File: src/rtl/fp_addsub_ctrl_if.sv
// Bundle of request, FPU and writeback signals for fp_addsub_ctrl.
// slave = controller side, master = decode / add_sub_fp / writeback side.
// Handshakes: a transfer happens on a rising edge where valid and ready are
// both high. A valid that has been raised is held, with its payload stable,
// until that transfer. ready never depends combinationally on valid.
interface fp_addsub_ctrl_if #(
    parameter int Size = 64
);
    // decode request
    logic            req_valid;
    logic            req_ready;
    logic            req_sub;
    logic            req_single;
    logic [2:0]      req_rm;
    logic [Size-1:0] req_rs1;
    logic [Size-1:0] req_rs2;
    logic [4:0]      req_rd;
    logic [2:0]      frm;
    // add_sub_fp start/done
    logic            fpu_start;
    logic            fpu_sub;
    logic            fpu_single;
    logic [2:0]      fpu_rounding_mode;
    logic [Size-1:0] fpu_operand_a;
    logic [Size-1:0] fpu_operand_b;
    logic            fpu_done;
    logic [Size-1:0] fpu_result;
    logic            fpu_overflow;
    logic            fpu_underflow;
    logic            fpu_inexact;
    logic            fpu_invalid;
    // writeback and fcsr
    logic            wb_valid;
    logic            wb_ready;
    logic [4:0]      wb_rd;
    logic [Size-1:0] wb_data;
    logic [4:0]      wb_fflags;
    logic [4:0]      fflags_accrued;
    logic            fflags_clear;
    logic            illegal;

    modport slave (
        input  req_valid, req_sub, req_single, req_rm, req_rs1, req_rs2, req_rd, frm,
        input  fpu_done, fpu_result, fpu_overflow, fpu_underflow, fpu_inexact, fpu_invalid,
        input  wb_ready, fflags_clear,
        output req_ready, fpu_start, fpu_sub, fpu_single, fpu_rounding_mode,
        output fpu_operand_a, fpu_operand_b,
        output wb_valid, wb_rd, wb_data, wb_fflags, fflags_accrued, illegal
    );

    modport master (
        output req_valid, req_sub, req_single, req_rm, req_rs1, req_rs2, req_rd, frm,
        output fpu_done, fpu_result, fpu_overflow, fpu_underflow, fpu_inexact, fpu_invalid,
        output wb_ready, fflags_clear,
        input  req_ready, fpu_start, fpu_sub, fpu_single, fpu_rounding_mode,
        input  fpu_operand_a, fpu_operand_b,
        input  wb_valid, wb_rd, wb_data, wb_fflags, fflags_accrued, illegal
    );
endinterface

File: src/rtl/fp_addsub_ctrl.sv
// FADD/FSUB issue and writeback controller around add_sub_fp (FLEN = 64).
// Resolves the rounding mode, unboxes single operands, times out a silent
// unit, NaN-boxes single results and accrues fflags.
// Optional build macro FP_ADDSUB_NAN_BYPASS_EN: NaN operands skip the unit
// and write back the canonical NaN directly.
module fp_addsub_ctrl #(
    parameter int Size          = 64,
    parameter int TimeoutCycles = 64
) (
    input  logic            clk,
    input  logic            reset,
    fp_addsub_ctrl_if.slave bus,
    output logic [1:0]      dbg_state_o
);
    localparam logic [Size-1:0] CanonNanS = 64'hFFFF_FFFF_7FC0_0000;
    localparam logic [Size-1:0] CanonNanD = 64'h7FF8_0000_0000_0000;
    localparam int              CntW      = $clog2(TimeoutCycles + 1);
    localparam logic [CntW-1:0] CntLast   = CntW'(TimeoutCycles - 1);

    typedef enum logic [1:0] {
        IDLE  = 2'd0,
        ISSUE = 2'd1,
        WAIT  = 2'd2,
        WB    = 2'd3
    } state_t;

    state_t          state_q, state_d;
    logic            sub_q, sub_d;
    logic            single_q, single_d;
    logic [2:0]      rm_q, rm_d;
    logic [Size-1:0] opa_q, opa_d;
    logic [Size-1:0] opb_q, opb_d;
    logic [4:0]      rd_q, rd_d;
    logic [Size-1:0] wb_data_q, wb_data_d;
    logic [4:0]      wb_fflags_q, wb_fflags_d;
    logic [4:0]      accrued_q, accrued_d;
    logic            illegal_q, illegal_d;
    logic [CntW-1:0] cnt_q, cnt_d;

    logic [2:0]      rm_res;
    logic            rm_bad;
    logic [Size-1:0] opa_unbox;
    logic [Size-1:0] opb_unbox;
    logic            wb_hs;

    // Dynamic rm takes fcsr.frm; 101/110/111 have no rounding meaning.
    assign rm_res    = (bus.req_rm == 3'b111) ? bus.frm : bus.req_rm;
    assign rm_bad    = (rm_res == 3'b101) || (rm_res == 3'b110) || (rm_res == 3'b111);
    // An improperly boxed single operand reads as the canonical single NaN.
    assign opa_unbox = (bus.req_single && (bus.req_rs1[63:32] != 32'hFFFF_FFFF)) ? CanonNanS : bus.req_rs1;
    assign opb_unbox = (bus.req_single && (bus.req_rs2[63:32] != 32'hFFFF_FFFF)) ? CanonNanS : bus.req_rs2;
    assign wb_hs     = (state_q == WB) && bus.wb_ready;

`ifdef FP_ADDSUB_NAN_BYPASS_EN
    logic byp_nan;
    logic byp_snan;

    function automatic logic is_nan(input logic [Size-1:0] v, input logic single);
        if (single) return (v[30:23] == 8'hFF) && (v[22:0] != 23'd0);
        return (v[62:52] == 11'h7FF) && (v[51:0] != 52'd0);
    endfunction

    function automatic logic is_snan(input logic [Size-1:0] v, input logic single);
        if (single) return is_nan(v, 1'b1) && !v[22];
        return is_nan(v, 1'b0) && !v[51];
    endfunction

    assign byp_nan  = is_nan(opa_unbox, bus.req_single) || is_nan(opb_unbox, bus.req_single);
    assign byp_snan = is_snan(opa_unbox, bus.req_single) || is_snan(opb_unbox, bus.req_single);
`endif

    // Next-state and datapath capture; everything holds unless a state acts.
    always_comb begin
        state_d     = state_q;
        sub_d       = sub_q;
        single_d    = single_q;
        rm_d        = rm_q;
        opa_d       = opa_q;
        opb_d       = opb_q;
        rd_d        = rd_q;
        wb_data_d   = wb_data_q;
        wb_fflags_d = wb_fflags_q;
        illegal_d   = 1'b0;
        cnt_d       = cnt_q;
        // Clear first, then accrue, so a coinciding handshake still lands.
        accrued_d   = (bus.fflags_clear ? 5'b00000 : accrued_q) | (wb_hs ? wb_fflags_q : 5'b00000);
        case (state_q)
            IDLE: begin
                if (bus.req_valid) begin
                    if (rm_bad) begin
                        illegal_d = 1'b1;
                    end else begin
                        sub_d    = bus.req_sub;
                        single_d = bus.req_single;
                        rm_d     = rm_res;
                        opa_d    = opa_unbox;
                        opb_d    = opb_unbox;
                        rd_d     = bus.req_rd;
                        state_d  = ISSUE;
`ifdef FP_ADDSUB_NAN_BYPASS_EN
                        if (byp_nan) begin
                            wb_data_d   = bus.req_single ? CanonNanS : CanonNanD;
                            wb_fflags_d = {byp_snan, 4'b0000};
                            state_d     = WB;
                        end
`endif
                    end
                end
            end
            ISSUE: begin
                cnt_d   = '0;
                state_d = WAIT;
            end
            WAIT: begin
                if (bus.fpu_done) begin
                    wb_data_d   = single_q ? {32'hFFFF_FFFF, bus.fpu_result[31:0]} : bus.fpu_result;
                    wb_fflags_d = {bus.fpu_invalid, 1'b0, bus.fpu_overflow, bus.fpu_underflow, bus.fpu_inexact};
                    state_d     = WB;
                end else if (cnt_q == CntLast) begin
                    wb_data_d   = single_q ? CanonNanS : CanonNanD;
                    wb_fflags_d = 5'b10000;
                    state_d     = WB;
                end else begin
                    cnt_d = cnt_q + 1'b1;
                end
            end
            WB: begin
                if (bus.wb_ready) state_d = IDLE;
            end
            default: state_d = IDLE;
        endcase
    end

    // State register; reset drops any in-flight op without writeback.
    always_ff @(posedge clk) begin
        if (reset) begin
            state_q     <= IDLE;
            sub_q       <= 1'b0;
            single_q    <= 1'b0;
            rm_q        <= 3'b000;
            opa_q       <= '0;
            opb_q       <= '0;
            rd_q        <= 5'd0;
            wb_data_q   <= '0;
            wb_fflags_q <= 5'b00000;
            accrued_q   <= 5'b00000;
            illegal_q   <= 1'b0;
            cnt_q       <= '0;
        end else begin
            state_q     <= state_d;
            sub_q       <= sub_d;
            single_q    <= single_d;
            rm_q        <= rm_d;
            opa_q       <= opa_d;
            opb_q       <= opb_d;
            rd_q        <= rd_d;
            wb_data_q   <= wb_data_d;
            wb_fflags_q <= wb_fflags_d;
            accrued_q   <= accrued_d;
            illegal_q   <= illegal_d;
            cnt_q       <= cnt_d;
        end
    end

    assign bus.req_ready         = (state_q == IDLE);
    assign bus.fpu_start         = (state_q == ISSUE);
    assign bus.fpu_sub           = sub_q;
    assign bus.fpu_single        = single_q;
    assign bus.fpu_rounding_mode = rm_q;
    assign bus.fpu_operand_a     = opa_q;
    assign bus.fpu_operand_b     = opb_q;
    assign bus.wb_valid          = (state_q == WB);
    assign bus.wb_rd             = rd_q;
    assign bus.wb_data           = wb_data_q;
    assign bus.wb_fflags         = wb_fflags_q;
    assign bus.fflags_accrued    = accrued_q;
    assign bus.illegal           = illegal_q;
    assign dbg_state_o           = state_q;
endmodule

File: src/flat_wrapper.sv
// flat-port wrapper written by rule: the top's interface ports become plain ports
module fp_addsub_ctrl_flat 
#(
    parameter int Size          = 64,
    parameter int TimeoutCycles = 64
)
  (clk, reset, dbg_state_o, bus_req_valid, bus_req_sub, bus_req_single, bus_req_rm, bus_req_rs1, bus_req_rs2, bus_req_rd, bus_frm, bus_fpu_done, bus_fpu_result, bus_fpu_overflow, bus_fpu_underflow, bus_fpu_inexact, bus_fpu_invalid, bus_wb_ready, bus_fflags_clear, bus_req_ready, bus_fpu_start, bus_fpu_sub, bus_fpu_single, bus_fpu_rounding_mode, bus_fpu_operand_a, bus_fpu_operand_b, bus_wb_valid, bus_wb_rd, bus_wb_data, bus_wb_fflags, bus_fflags_accrued, bus_illegal);
  fp_addsub_ctrl_if #(.Size(Size)) bus_i ();
  input  logic clk;
  input  logic reset;
  output logic [1:0] dbg_state_o;
  input wire logic [$bits(bus_i.req_valid)-1:0] bus_req_valid;
  input wire logic [$bits(bus_i.req_sub)-1:0] bus_req_sub;
  input wire logic [$bits(bus_i.req_single)-1:0] bus_req_single;
  input wire logic [$bits(bus_i.req_rm)-1:0] bus_req_rm;
  input wire logic [$bits(bus_i.req_rs1)-1:0] bus_req_rs1;
  input wire logic [$bits(bus_i.req_rs2)-1:0] bus_req_rs2;
  input wire logic [$bits(bus_i.req_rd)-1:0] bus_req_rd;
  input wire logic [$bits(bus_i.frm)-1:0] bus_frm;
  input wire logic [$bits(bus_i.fpu_done)-1:0] bus_fpu_done;
  input wire logic [$bits(bus_i.fpu_result)-1:0] bus_fpu_result;
  input wire logic [$bits(bus_i.fpu_overflow)-1:0] bus_fpu_overflow;
  input wire logic [$bits(bus_i.fpu_underflow)-1:0] bus_fpu_underflow;
  input wire logic [$bits(bus_i.fpu_inexact)-1:0] bus_fpu_inexact;
  input wire logic [$bits(bus_i.fpu_invalid)-1:0] bus_fpu_invalid;
  input wire logic [$bits(bus_i.wb_ready)-1:0] bus_wb_ready;
  input wire logic [$bits(bus_i.fflags_clear)-1:0] bus_fflags_clear;
  output wire logic [$bits(bus_i.req_ready)-1:0] bus_req_ready;
  output wire logic [$bits(bus_i.fpu_start)-1:0] bus_fpu_start;
  output wire logic [$bits(bus_i.fpu_sub)-1:0] bus_fpu_sub;
  output wire logic [$bits(bus_i.fpu_single)-1:0] bus_fpu_single;
  output wire logic [$bits(bus_i.fpu_rounding_mode)-1:0] bus_fpu_rounding_mode;
  output wire logic [$bits(bus_i.fpu_operand_a)-1:0] bus_fpu_operand_a;
  output wire logic [$bits(bus_i.fpu_operand_b)-1:0] bus_fpu_operand_b;
  output wire logic [$bits(bus_i.wb_valid)-1:0] bus_wb_valid;
  output wire logic [$bits(bus_i.wb_rd)-1:0] bus_wb_rd;
  output wire logic [$bits(bus_i.wb_data)-1:0] bus_wb_data;
  output wire logic [$bits(bus_i.wb_fflags)-1:0] bus_wb_fflags;
  output wire logic [$bits(bus_i.fflags_accrued)-1:0] bus_fflags_accrued;
  output wire logic [$bits(bus_i.illegal)-1:0] bus_illegal;
  assign bus_i.req_valid = bus_req_valid;
  assign bus_i.req_sub = bus_req_sub;
  assign bus_i.req_single = bus_req_single;
  assign bus_i.req_rm = bus_req_rm;
  assign bus_i.req_rs1 = bus_req_rs1;
  assign bus_i.req_rs2 = bus_req_rs2;
  assign bus_i.req_rd = bus_req_rd;
  assign bus_i.frm = bus_frm;
  assign bus_i.fpu_done = bus_fpu_done;
  assign bus_i.fpu_result = bus_fpu_result;
  assign bus_i.fpu_overflow = bus_fpu_overflow;
  assign bus_i.fpu_underflow = bus_fpu_underflow;
  assign bus_i.fpu_inexact = bus_fpu_inexact;
  assign bus_i.fpu_invalid = bus_fpu_invalid;
  assign bus_i.wb_ready = bus_wb_ready;
  assign bus_i.fflags_clear = bus_fflags_clear;
  assign bus_req_ready = bus_i.req_ready;
  assign bus_fpu_start = bus_i.fpu_start;
  assign bus_fpu_sub = bus_i.fpu_sub;
  assign bus_fpu_single = bus_i.fpu_single;
  assign bus_fpu_rounding_mode = bus_i.fpu_rounding_mode;
  assign bus_fpu_operand_a = bus_i.fpu_operand_a;
  assign bus_fpu_operand_b = bus_i.fpu_operand_b;
  assign bus_wb_valid = bus_i.wb_valid;
  assign bus_wb_rd = bus_i.wb_rd;
  assign bus_wb_data = bus_i.wb_data;
  assign bus_wb_fflags = bus_i.wb_fflags;
  assign bus_fflags_accrued = bus_i.fflags_accrued;
  assign bus_illegal = bus_i.illegal;
  fp_addsub_ctrl #(.Size(Size), .TimeoutCycles(TimeoutCycles)) u_core (.clk(clk), .reset(reset), .bus(bus_i), .dbg_state_o(dbg_state_o));
endmodule
File: config.mk
export PLATFORM = ihp-sg13g2
export DESIGN_NAME = fp_addsub_ctrl_flat
export DESIGN_NICKNAME = d
export VERILOG_FILES = /design/src/rtl/fp_addsub_ctrl_if.sv /design/src/rtl/fp_addsub_ctrl.sv /design/src/flat_wrapper.sv
export SDC_FILE = /design/constraint.sdc
export NUM_CORES = 1
export LEC_CHECK = 0
export BUFFER_PORTS_ARGS = -buffer_cell sg13g2_buf_1
export CAP_MARGIN = 10
export CELL_PAD_IN_SITES_DETAIL_PLACEMENT = 1
export CELL_PAD_IN_SITES_GLOBAL_PLACEMENT = 1
export CORE_MARGIN = 20
export CORE_UTILIZATION = 36
export DETAILED_ROUTE_END_ITERATION = 12
export PLACE_DENSITY = 0.82
export SLEW_MARGIN = 10
export SYNTH_ARGS = -nofsm -noshare
export SYNTH_HDL_FRONTEND = slang
export SYNTH_SLANG_ARGS = --single-unit
File: constraint.sdc
create_clock -name clk -period 1.13 [get_ports clk]
set_input_delay 0.226 -clock clk [delete_from_list [all_inputs] [get_ports clk]]
set_output_delay 0.226 -clock clk [all_outputs]
set_load 0.02 [all_outputs]
-- Word-level counts from Yosys, hierarchy flattened
Index checks and enable logic that the tools add are counted.
- input port bits: 215
- bits in registers: 222
- logic and storage cells: 67
- output and inout port bits: 218
- add/subtract/negate cells: 1
- bitwise logic cells: 4
- equality and inequality tests: 16
- reduce and logical (&&, ||, !) cells: 13
- multiplexer cells: 21
- operators with widths (operator ; count):
    64-bit 2-to-1 mux ; 6
    32-bit != test, second input constant ; 2
    5-bit 2-to-1 mux ; 4
    7-bit 2-to-1 mux ; 2
    7-bit one-hot mux with 2 select lines ; 1
    3-bit equality test, second input constant ; 4
    2-bit 2-to-1 mux ; 5
    2-bit != test, second input constant ; 5
    2-bit one-hot mux with 4 select lines ; 1
    7-bit by 1-bit adder with 7-bit output, second input constant ; 1
    7-bit by 6-bit equality test with 1-bit output, second input constant ; 1
    3-bit AND reduction ; 2
    5-bit OR ; 1
    2-bit equality test, second input constant ; 2
    4-bit AND reduction ; 1
    2-bit nonzero test ; 2
    1-bit logical AND ; 3
    3-bit 2-to-1 mux ; 1
    3-bit by 2-bit != test with 1-bit output, second input constant ; 1
    1-bit inverter ; 3
    3-bit OR reduction ; 1
    2-bit by 1-bit equality test with 1-bit output, second input constant ; 1
    2-bit logical NOT ; 1
    1-bit logical OR ; 2
    other kinds (2) ; 2

-- Depth between registers and ports, before layout
Gate-level depths: netlist (run 1).
- depth after elaboration: 8
- mapped depth: 9
- depth with buffers taken out: 4

-- Worst setup path after synthesis (run 1)
No wires, ideal clock.
- path kind: reg-to-reg
- start point: register u_core.state_q[1], in the netlist u_core.dbg_state_o[1]
- end point: register u_core.opa_q[35], in the netlist u_core.bus.fpu_operand_a[35]
- slack: -0.056 ns
- cell stages (with the launch flop): 8
- arrival time: 1.047 ns
- data required time: 0.992 ns
- buffers on the path: 3
- path through: dfrbpq_1 > nor2_1 > and2_1 > buf_2 > nand2_1 > buf_4 > buf_4 > a221oi_1
- word-level cells in the longest chain between the ends: 2
- RTL lines (element ; line ; text):
    start, declared ; fp_addsub_ctrl.sv:27 ; state_t state_q, state_d;
    start signal, assigned ; fp_addsub_ctrl.sv:150 ; state_q <= state_d;
    2-bit logical NOT ; -- ;
    via bus_req_ready ; flat_wrapper.sv:28 ; output wire logic [$bits(bus_i.req_ready)-1:0] bus_req_ready;
    3-bit AND reduction (no source line) ; -- ;
    end signal, assigned ; fp_addsub_ctrl.sv:154 ; opa_q <= opa_d;
    end, declared ; fp_addsub_ctrl.sv:31 ; logic [Size-1:0] opa_q, opa_d;
The timed path passes the listed nets, and every way through them passes these cells.
A chain may end at the register's enable or synchronous reset.

-- Final worst setup path (run 1)
- start point: register u_core.cnt_q[3]
- end point: register u_core.wb_data_q[44], in the netlist u_core.bus.wb_data[44]
- word-level cells in the longest chain between the ends: 3
- RTL lines (element ; line ; text):
    start, declared ; fp_addsub_ctrl.sv:38 ; logic [CntW-1:0] cnt_q, cnt_d;
    start signal, assigned ; fp_addsub_ctrl.sv:161 ; cnt_q <= cnt_d;
    7-bit by 6-bit equality test with 1-bit output ; fp_addsub_ctrl.sv:119 ; end else if (cnt_q == CntLast) begin
    2-bit nonzero test (no source line) ; -- ;
    2-bit AND reduction (no source line) ; -- ;
    end signal, assigned ; fp_addsub_ctrl.sv:157 ; wb_data_q <= wb_data_d;
    end, declared ; fp_addsub_ctrl.sv:34 ; logic [Size-1:0] wb_data_q, wb_data_d;
No other way between the ends.

==> results_dict.tcl, run 1 <==
set metrics [dict create \
    max_slew.worst_pin.slew_ns 0.233 \
    grt_first_pass_wirelength_um 94600 \
    detail_route.wirelength.metal2_um 37400 \
    cpMaxStageDelayCell "sg13g2_dfrbpq_2" \
    setup_viol 67 \
    hold-path-cell-count 3 \
    yosys_most_used_dff "sg13g2_dfrbpq_1" \
    globalRouteOverflowTotal 0 \
    top_signal_layer_used "Metal5" \
    total_power_mw 20.9 \
    pwr_density_cell_mw_per_mm2 696 \
    cts_buffer_depth 3 \
    timing.slew.headroom_pct 90.7 \
    worstSetupPathType "reg2reg" \
    maxCapViolCount 0 \
    floorplan.rows 60 \
    first_global_vias 12300 \
    cp_data_arrival_time_ns 1.42 \
    io_pins 433 \
    crit_path_max_fanout 7 \
    clock_tree_from_tritoncts "done" \
    post_synth_num_cell_types 30 \
    critical_path.endpoint_type "flip-flop" \
    yosysWarningCount 1 \
    grt_setup_unrepaired "yes" \
    ff2ff_setup_slack_ns -0.11 \
    cp_num_buf_inv 5 \
    violations_in_the_final_reports "negative setup slack" \
    finalNonFillerCells 2056 \
    crit_start "u_core.cnt_q[3]$_SDFFE_PP0P_" \
    crit-reg2reg-capture "u_core.bus.wb_data[44]$_SDFFE_PP0P_" \
    final_util_pct 56.8 \
    final_critical_path_setup_slack_ns -0.107 \
    layout.filler_cells 3592 \
    num_antenna_cells 0 \
    synth_comb_area_leader "compound AO/OA/AOI/OAI gates" \
    final_layout_size_suffix_gt1_share_pct 13.0 \
    die-height_um 273 \
    area_enclosed_by_the_die_boundary_mm2 0.0746 \
    grt_start_max_net_pins 9 \
    max-vdd-ir-drop_v 0.0357 \
    synth_mux_area_share_pct 0.0927 \
    synth_top_area_cell "sg13g2_dfrbpq_1" \
    achievable-frequency_mhz 809 \
    synth-seq-cells 220 \
    pins_over_their_slew_limit 0 \
    final-hold-violation-count 0 \
    drt_pass1_iterations 5 \
    mapped_cells 1129 \
    synth.yosys.seq_area_share_pct 55.1 \
    ctsRootBufferMaster "sg13g2_buf_8" \
    place_congestion 0.589 \
    synth_simple_gate_area_share_pct 16.3 \
    hold_path_end "u_core.bus.wb_data[57]$_SDFFE_PP0P_" \
    placement_stage_worst_setup_slack_ns -0.510 \
    globalRouteTotalUtil_pct 11.0 \
    initial_core_util_pct 37.1 \
    final.setup.tns_ns -3.48 \
    power.leakage_nw 1400 \
    whs_ns 0.0982 \
    die_x_um 273 \
    routedWlPerCell_um 33.2 \
    htree_levels 2 \
    layout.cells.most_common "sg13g2_buf_1" \
    cts_buffers 33 \
    skew_ns 0.0106 \
    crit_required_ns 1.31 \
    tap-cell-count 0 \
    clk_latency_ns 0.31 \
    holdCritPathClass "in2reg" \
    wl_metal4_um 2340 \
    synth_compound_gate_area_share_pct 18.6 \
    critPathMaxStageDelay_ns 0.18 \
    route.detailed.vias_per_inst 5.80 \
    yosysTopAreaCellShare_pct 55.1 \
    place_hpwl_um 53700 \
    postCtsHoldBufs 0 \
    grt_antenna_before_repair 0 \
    outcome "finished, violations left" \
    rr_worst_depth 9 \
    final_cell_mix "635 x sg13g2_buf_1, 220 x sg13g2_tiehi, 216 x sg13g2_dfrbpq_1" \
    metal3_wirelength_um 28500 \
    detailed_place.area_mm2 0.0267 \
    timing.hold.worst.start "bus_fpu_result[57]" \
    post-route-drc-count 0 \
    numClockSinks 220 \
    vias 11900 \
    min_period_over_period_pct 109 \
    area_delta_synth_final_pct 53.2 \
    synth_top_cells_by_area "sg13g2_dfrbpq_1 55%, sg13g2_a221oi_1 6.5%, sg13g2_o21ai_1 5.3%" \
    finalWirelength_um 68300 \
    timing.critical_path.cells "nand4_1 -> o21ai_1 -> buf_2 -> buf_8 -> buf_8 -> buf_16 -> buf_16 -> and3_1 -> nor3_1" \
    finalInstanceArea_mm2 0.0300 \
    period_needed_ns 1.24 \
    worst_path_dominant_cell_family "buffers and inverters" \
    max_fanout_violation_count 0 \
    syn_area_per_cell_um2 17.3 \
    worstSetupStartpointType "flip-flop" \
    netlist_area_mm2 0.0196 \
    fin_nets 2272 \
    worst_setup_hold_path_clk_slew_ns 0.03 \
    placedCellCount 1996 \
    rr_startpoint "u_core.cnt_q[3]$_SDFFE_PP0P_" \
    i_o_buffers 430 \
    detailedRoute.firstIterationViolations 665 \
    post_synth_xor_area_fraction_pct 0 \
    detail-route-antenna-nets 0 \
    floorplan.core_area_mm2 0.0528 \
]
[synth_stat cells (all sizes together) (5+ instances only)]
cell,count
and3,20
nor2b,52
buf,131
nand3,11
nor4,16
a21o,39
a22oi,14
a221oi,88
nor3,104
a21oi,73
nand2,5
and2,31
dfrbpq,220
inv,118
o21ai,115
nor2,14
nand4,67
[worst reg2reg max path: cells and delay by family, from the launching register on]
family                 cells  stage delay, ns
buffers and inverters      5            0.43
DFF                        1            0.18
and+or+nand+nor            3            0.34
AOI/OAI and AO/OA          1            0.16
[timing repair]
item / in CTS / in global routing
setup buffers: 10 / 18
gates resized for setup: 47 / 140
endpoints found under the setup margin: 180 / 161
pin swaps: 41 / 96
[report_power, final]
part           total, mW  switching [mW]  internal [mW]
Combinational       3.27            1.80           1.47
Sequential          11.4           0.204           11.2
Clock               6.19            2.28           3.91
[how the worst max path moves through the flow]
stage | end | slack, ns | depth (start not counted)
after floorplan | u_core.bus.wb_data[0]$_SDFFE_PP0P_ | 0.004 | 9
after global placement | u_core.bus.fpu_operand_b[0]$_SDFFE_PP0P_ | -0.39 | 9
after detailed placement | u_core.bus.fpu_operand_a[45]$_SDFFE_PP0P_ | -0.51 | 10
after CTS | u_core.bus.wb_data[62]$_SDFFE_PP0P_ | -0.07 | 7
after global routing | u_core.bus.wb_data[44]$_SDFFE_PP0P_ | -0.17 | 8
final | u_core.bus.wb_data[44]$_SDFFE_PP0P_ | -0.11 | 9
[cells by family (layout without fill, tap and decap cells)]
logic type	count (synthesis)	in the layout
flops	220	220
other cells	2	222
compound gates	329	329
mux	1	1
simple gates	328	328
buf+inv	249	956
[cell type report]
type	count	area [µm²]	share of cell area (%)
Timing Repair Buffer	804	8310	27.7
Sequential cell	220	10800	36.0
Clock inverter	1	10.9	0.0363
Inverter	118	642	2.14
Multi-Input combinational cell	658	7230	24.1
Clock buffer	33	1390	4.63
Tie cell	222	1610	5.38
[registers in the layout, summed over array words and instances (netlist names), 2 cells and up]
signal / flops
u_core.bus.fpu_operand_b: 64
u_core.bus.wb_fflags: 4
u_core.bus.fpu_rounding_mode: 3
u_core.bus.wb_rd: 5
u_core.cnt_q: 7
u_core.bus.wb_data: 64
u_core.bus.fflags_accrued: 4
u_core.dbg_state_o: 2
u_core.bus.fpu_operand_a: 64
[layer usage]
| metal | GRT usage (%) | vias to the layer above |
|---|---|---|
| Metal2 | 28.1 | 5680 |
| Metal4 | 0.0464 | 2 |
| Metal3 | 16.9 | 338 |
| Metal1 | - | 5897 |
| Metal5 | 0 | - |
Note: power is estimated with default switching activity, not from simulation.
==> run 2: changes to the inputs <==
Settings changed: SETUP_SLACK_MARGIN from default to 0.02.
==> results_dict.tcl, run 2 (same netlist as run 1, synthesis figures left out) <==
set metrics [dict create \
    achievable-frequency_mhz 773 \
    worst_path_dominant_cell_family "buffers and inverters" \
    floorplan.core_area_mm2 0.0528 \
    max-vdd-ir-drop_v 0.0267 \
    htree_levels 2 \
    worstSetupPathType "reg2reg" \
    final_layout_size_suffix_gt1_share_pct 17.1 \
    layout.cells.most_common "sg13g2_buf_1" \
    cp_num_buf_inv 5 \
    placedCellCount 1984 \
    initial_core_util_pct 37.1 \
    setup_viol 73 \
    cpMaxStageDelayCell "sg13g2_dfrbpq_1" \
    clock_tree_from_tritoncts "done" \
    numClockSinks 220 \
    power.leakage_nw 1370 \
    crit_path_max_fanout 8 \
    pwr_density_cell_mw_per_mm2 687 \
    critPathMaxStageDelay_ns 0.19 \
    holdCritPathClass "in2reg" \
    post-route-drc-count 0 \
    io_pins 433 \
    vias 12400 \
    cts_buffer_depth 3 \
    timing.slew.headroom_pct 90.0 \
    place_congestion 0.585 \
    violations_in_the_final_reports "negative setup slack" \
    area_enclosed_by_the_die_boundary_mm2 0.0746 \
    grt_antenna_before_repair 0 \
    worstSetupStartpointType "flip-flop" \
    final_util_pct 58.4 \
    finalNonFillerCells 2051 \
    i_o_buffers 430 \
    min_period_over_period_pct 114 \
    period_needed_ns 1.29 \
    max_fanout_violation_count 0 \
    die-height_um 273 \
    detail-route-antenna-nets 0 \
    crit_required_ns 1.31 \
    route.detailed.vias_per_inst 6.03 \
    grt_start_max_net_pins 9 \
    total_power_mw 21.2 \
    routedWlPerCell_um 35.3 \
    max_slew.worst_pin.slew_ns 0.250 \
    worst_setup_hold_path_clk_slew_ns 0.03 \
    floorplan.rows 60 \
    final_critical_path_setup_slack_ns -0.164 \
    globalRouteOverflowTotal 0 \
    ctsRootBufferMaster "sg13g2_buf_8" \
    grt_setup_unrepaired "yes" \
    finalWirelength_um 72400 \
    cp_data_arrival_time_ns 1.47 \
    clk_latency_ns 0.30 \
    maxCapViolCount 0 \
    fin_nets 2267 \
    cts_buffers 33 \
    first_global_vias 12300 \
    drt_pass1_iterations 4 \
    place_hpwl_um 53200 \
    skew_ns 0.00872 \
    outcome "finished, violations left" \
    die_x_um 273 \
    timing.critical_path.cells "nand4_1 -> o21ai_1 -> buf_2 -> buf_2 -> buf_8 -> buf_16 -> buf_16 -> and3_1 -> nor3_2" \
    grt_first_pass_wirelength_um 95700 \
    pins_over_their_slew_limit 0 \
    critical_path.endpoint_type "flip-flop" \
    area_delta_synth_final_pct 57.7 \
    final_cell_mix "606 x sg13g2_buf_1, 220 x sg13g2_tiehi, 217 x sg13g2_dfrbpq_1" \
    final-hold-violation-count 0 \
    detailedRoute.firstIterationViolations 825 \
    num_antenna_cells 0 \
    globalRouteTotalUtil_pct 11.2 \
    tap-cell-count 0 \
]
[run 2: changes by cell type in the layout (fill, tap and decap cells not counted), moves of 15 or more]
cell	change
sg13g2_nor3_2	+38
sg13g2_buf_8	+18
sg13g2_buf_1	-29
sg13g2_a21oi_2	+15
sg13g2_a21oi_1	-15
sg13g2_nor3_1	-38
[run 2: final timing paths]
check | from | end | slack [ns] | cells past startpoint
setup reg to reg | u_core.cnt_q[0]$_SDFFE_PP0P_ | u_core.bus.wb_data[36]$_SDFFE_PP0P_ | -0.16 | 9
setup / recovery | u_core.cnt_q[0]$_SDFFE_PP0P_ | u_core.bus.wb_data[36]$_SDFFE_PP0P_ | -0.16 | 9
hold / removal | bus_req_rs1[18] | u_core.bus.fpu_operand_a[18]$_SDFFE_PP0P_ | 0.10 | 3
hold reg to reg | u_core.bus.fpu_operand_b[61]$_SDFFE_PP0P_ | u_core.bus.fpu_operand_b[61]$_SDFFE_PP0P_ | 0.29 | 2
[run 2: worst register-to-register path: cells and delay by family, from the launching register on]
kind            cells  stage delay (ns)
flops               1             0.19
buf+inv             5             0.46
compound gates      1             0.17
simple gates        3             0.36
[run 2: repair_timing]
item	in CTS	in global routing
pin swaps	56	144
gates resized for setup	100	177
endpoints found under the setup margin	195	203
gates cloned	0	0
setup buffers	16	20
hold buffers	0	0
[run 2: final cells by class]
class                   instances  area, µm²
clock buffers                  33       1390
clock inverters                 1       10.9
fillers                      3556      21900
inverters                     118        642
multi-input cells             658       7660
flip-flops and latches        220      10800
tie cells                     222       1610
repair buffers                799       8760
[run 2: power by group]
| group | switching (mW) | internal (mW) |
|---|---|---|
| combinational | 1.89 | 1.61 |
| sequential | 0.203 | 11.2 |
| clock | 2.37 | 3.91 |
| total | 4.46 | 16.7 |
[run 2: routing by layer]
layer	vias up	wire, µm	GRT usage (%)	share of wire (%)
Metal5	-	6	0	0.0083
Metal4	2	3610	0.974	5.0
Metal3	405	28600	16.4	39
Metal2	6069	40200	28.8	56
Metal1	5889	-	-	-
[run 2: through the flow]
stage | area [µm²] | TNS, ns | setup slack, ns | hold WS (ns)
after detailed placement | 26800 | -41.61 | -0.409 | 0.283
after global routing | 30900 | -11.51 | -0.201 | 0.0676
after CTS | 29100 | -0.900 | -0.0765 | 0.0709
after global placement | 26800 | -33.26 | -0.239 | 0.275
after floorplan | 21200 | 0 | 0.0197 | 0.276
final | 30900 | -6.09 | -0.164 | 0.103
==> run 3: changes to the inputs <==
Settings changed: MAX_ROUTING_LAYER from default to Metal4, SETUP_SLACK_MARGIN 0.02 to default.
==> results_dict.tcl, run 3 (same netlist as run 1, synthesis figures left out) <==
set metrics [dict create \
    final_layout_size_suffix_gt1_share_pct 13.0 \
    max_slew.worst_pin.slew_ns 0.224 \
    worstSetupStartpointType "flip-flop" \
    min_period_over_period_pct 110 \
    drt_pass1_iterations 4 \
    grt_first_pass_wirelength_um 94800 \
    achievable-frequency_mhz 803 \
    numClockSinks 220 \
    place_hpwl_um 53700 \
    total_power_mw 20.8 \
    floorplan.core_area_mm2 0.0528 \
    multi_input_comb_area_mm2 0.00723 \
    hold_path_end "u_core.bus.wb_data[57]$_SDFFE_PP0P_" \
    maxCapViolCount 0 \
    final_cell_mix "635 x sg13g2_buf_1, 220 x sg13g2_tiehi, 216 x sg13g2_dfrbpq_1" \
    final-hold-violation-count 0 \
    whs_ns 0.0994 \
    cellInternalPower_mw 16.6 \
    max_fanout_violation_count 0 \
    holdCritPathClass "in2reg" \
    grt_start_max_net_pins 9 \
    route.detailed.vias_per_inst 5.74 \
    detail-route-antenna-nets 0 \
    first_global_vias 12500 \
    place_congestion 0.740 \
    crit_required_ns 1.31 \
    fin_nets 2270 \
    cp_data_arrival_time_ns 1.42 \
    grt_antenna_before_repair 0 \
    initial_core_util_pct 37.1 \
    setup_viol 72 \
    power.leakage_nw 1410 \
    detailedRoute.firstIterationViolations 676 \
    skew_ns 0.0111 \
    violations_in_the_final_reports "negative setup slack" \
    rr_startpoint "u_core.cnt_q[3]$_SDFFE_PP0P_" \
    area_delta_synth_final_pct 53.0 \
    globalRouteTotalUtil_pct 15.2 \
    layout.cells.most_common "sg13g2_buf_1" \
    grt_setup_unrepaired "yes" \
    ctsRootBufferMaster "sg13g2_buf_8" \
    power.sequential.fraction_pct 54.7 \
    layout.filler_cells 3590 \
    timing.slew.headroom_pct 91.1 \
    routedWlPerCell_um 33.0 \
    globalRouteOverflowTotal 0 \
    worst_setup_hold_path_clk_slew_ns 0.03 \
    rr_worst_depth 9 \
    max-vdd-ir-drop_v 0.0207 \
    period_needed_ns 1.25 \
    postCtsHoldBufs 0 \
    area_enclosed_by_the_die_boundary_mm2 0.0746 \
    die-height_um 273 \
    io_pins 433 \
    die_x_um 273 \
    worstSetupPathType "reg2reg" \
    cts_buffer_depth 3 \
    clock_tree_from_tritoncts "done" \
    power_switching_share_pct 20.4 \
    htree_levels 2 \
    num_antenna_cells 0 \
    finalWirelength_um 67700 \
    pins_over_their_slew_limit 0 \
    final_critical_path_setup_slack_ns -0.115 \
    pwr_density_cell_mw_per_mm2 696 \
    tap-cell-count 0 \
    crit-reg2reg-capture "u_core.bus.wb_data[44]$_SDFFE_PP0P_" \
    critical_path.endpoint_type "flip-flop" \
    combPwrFrac_pct 15.6 \
    final_util_pct 56.7 \
    switchingPower_mw 4.25 \
    hold-path-cell-count 3 \
    vias 11800 \
    clk_latency_ns 0.31 \
    post-route-drc-count 0 \
    crit_path_max_fanout 7 \
    ff2ff_setup_slack_ns -0.12 \
    outcome "finished, violations left" \
    timing.hold.worst.start "bus_fpu_result[57]" \
    cts_buffers 33 \
    i_o_buffers 430 \
    floorplan.rows 60 \
    area_occupied_by_registers_mm2 0.0108 \
    power.share.clock_pct 29.7 \
]
[run 3: layer usage]
| metal | routed length, µm | up-vias | global-route usage (%) |
|---|---|---|---|
| Metal1 | - | 5891 | - |
| Metal2 | 37100 | 5618 | 27.9 |
| Metal3 | 28300 | 275 | 16.9 |
| Metal4 | 2340 | 0 | 0.296 |
| Metal5 | 0 | - | - |
[run 3: cell type report]
| class | instances | area share, % |
|---|---|---|
| inverters | 118 | 2.14 |
| repair buffers | 802 | 27.7 |
| multi-input cells | 658 | 24.1 |
| flip-flops and latches | 220 | 36.0 |
| tie cells | 222 | 5.38 |
| clock inverters | 1 | 0.0364 |
| clock buffers | 33 | 4.63 |
[run 3: critical path: stages, from the launching register on]
cell and delay (ns):
sg13g2_dfrbpq_2 0.18, sg13g2_nand4_1 0.16, sg13g2_o21ai_1 0.16, sg13g2_buf_2 0.13, sg13g2_buf_8 0.09, sg13g2_buf_8 0.07, sg13g2_buf_16 0.07, sg13g2_buf_16 0.07
sg13g2_and3_1 0.13, sg13g2_nor3_1 0.05
[run 3: power by group through the flow]
stage               sequential, mW  combinational [mW]  clock, mW
floorplan                     11.7                1.05          0
global placement              11.5                2.55          0
detailed placement            11.5                2.66          0
CTS                           11.4                2.75       6.25
global route                  11.4                3.50       6.52
finish                        11.4                3.26       6.18
[run 3: how the worst max path moves through the flow]
stage	from	to	slack (ns)	depth (start not counted)
global route	u_core.cnt_q[3]$_SDFFE_PP0P_	u_core.bus.wb_data[44]$_SDFFE_PP0P_	-0.17	8
global placement	bus_req_rs2[62]	u_core.bus.fpu_operand_b[0]$_SDFFE_PP0P_	-0.39	9
CTS	u_core.cnt_q[2]$_SDFFE_PP0P_	u_core.bus.wb_data[62]$_SDFFE_PP0P_	-0.07	7
finish	u_core.cnt_q[3]$_SDFFE_PP0P_	u_core.bus.wb_data[44]$_SDFFE_PP0P_	-0.12	9
detailed placement	bus_req_rm[0]	u_core.bus.fpu_operand_a[45]$_SDFFE_PP0P_	-0.51	10
floorplan	u_core.cnt_q[1]$_SDFFE_PP0P_	u_core.bus.wb_data[0]$_SDFFE_PP0P_	0.004	9
[run 3: repair_timing]
item	CTS	global route
setup buffers	10	16
pin swaps	41	94
gates cloned	0	0
gates resized for setup	47	140
endpoints found under the setup margin	180	161
[run 3: per-stage QoR]
| stage | worst slack [ns] | area (µm²) | TNS (ns) | cells |
|---|---|---|---|---|
| 2_1_floorplan | 0.00445 | 21200 | 0 | 1349 |
| 3_3_place_gp | -0.386 | 26600 | -37.63 | 1984 |
| 3_5_place_dp | -0.510 | 26700 | -47.52 | 1996 |
| 4_1_cts | -0.0685 | 28400 | -1.80 | 2039 |
| 5_1_grt | -0.171 | 29900 | -9.01 | 2054 |
| 6_report | -0.115 | 29900 | -4.09 | 2054 |
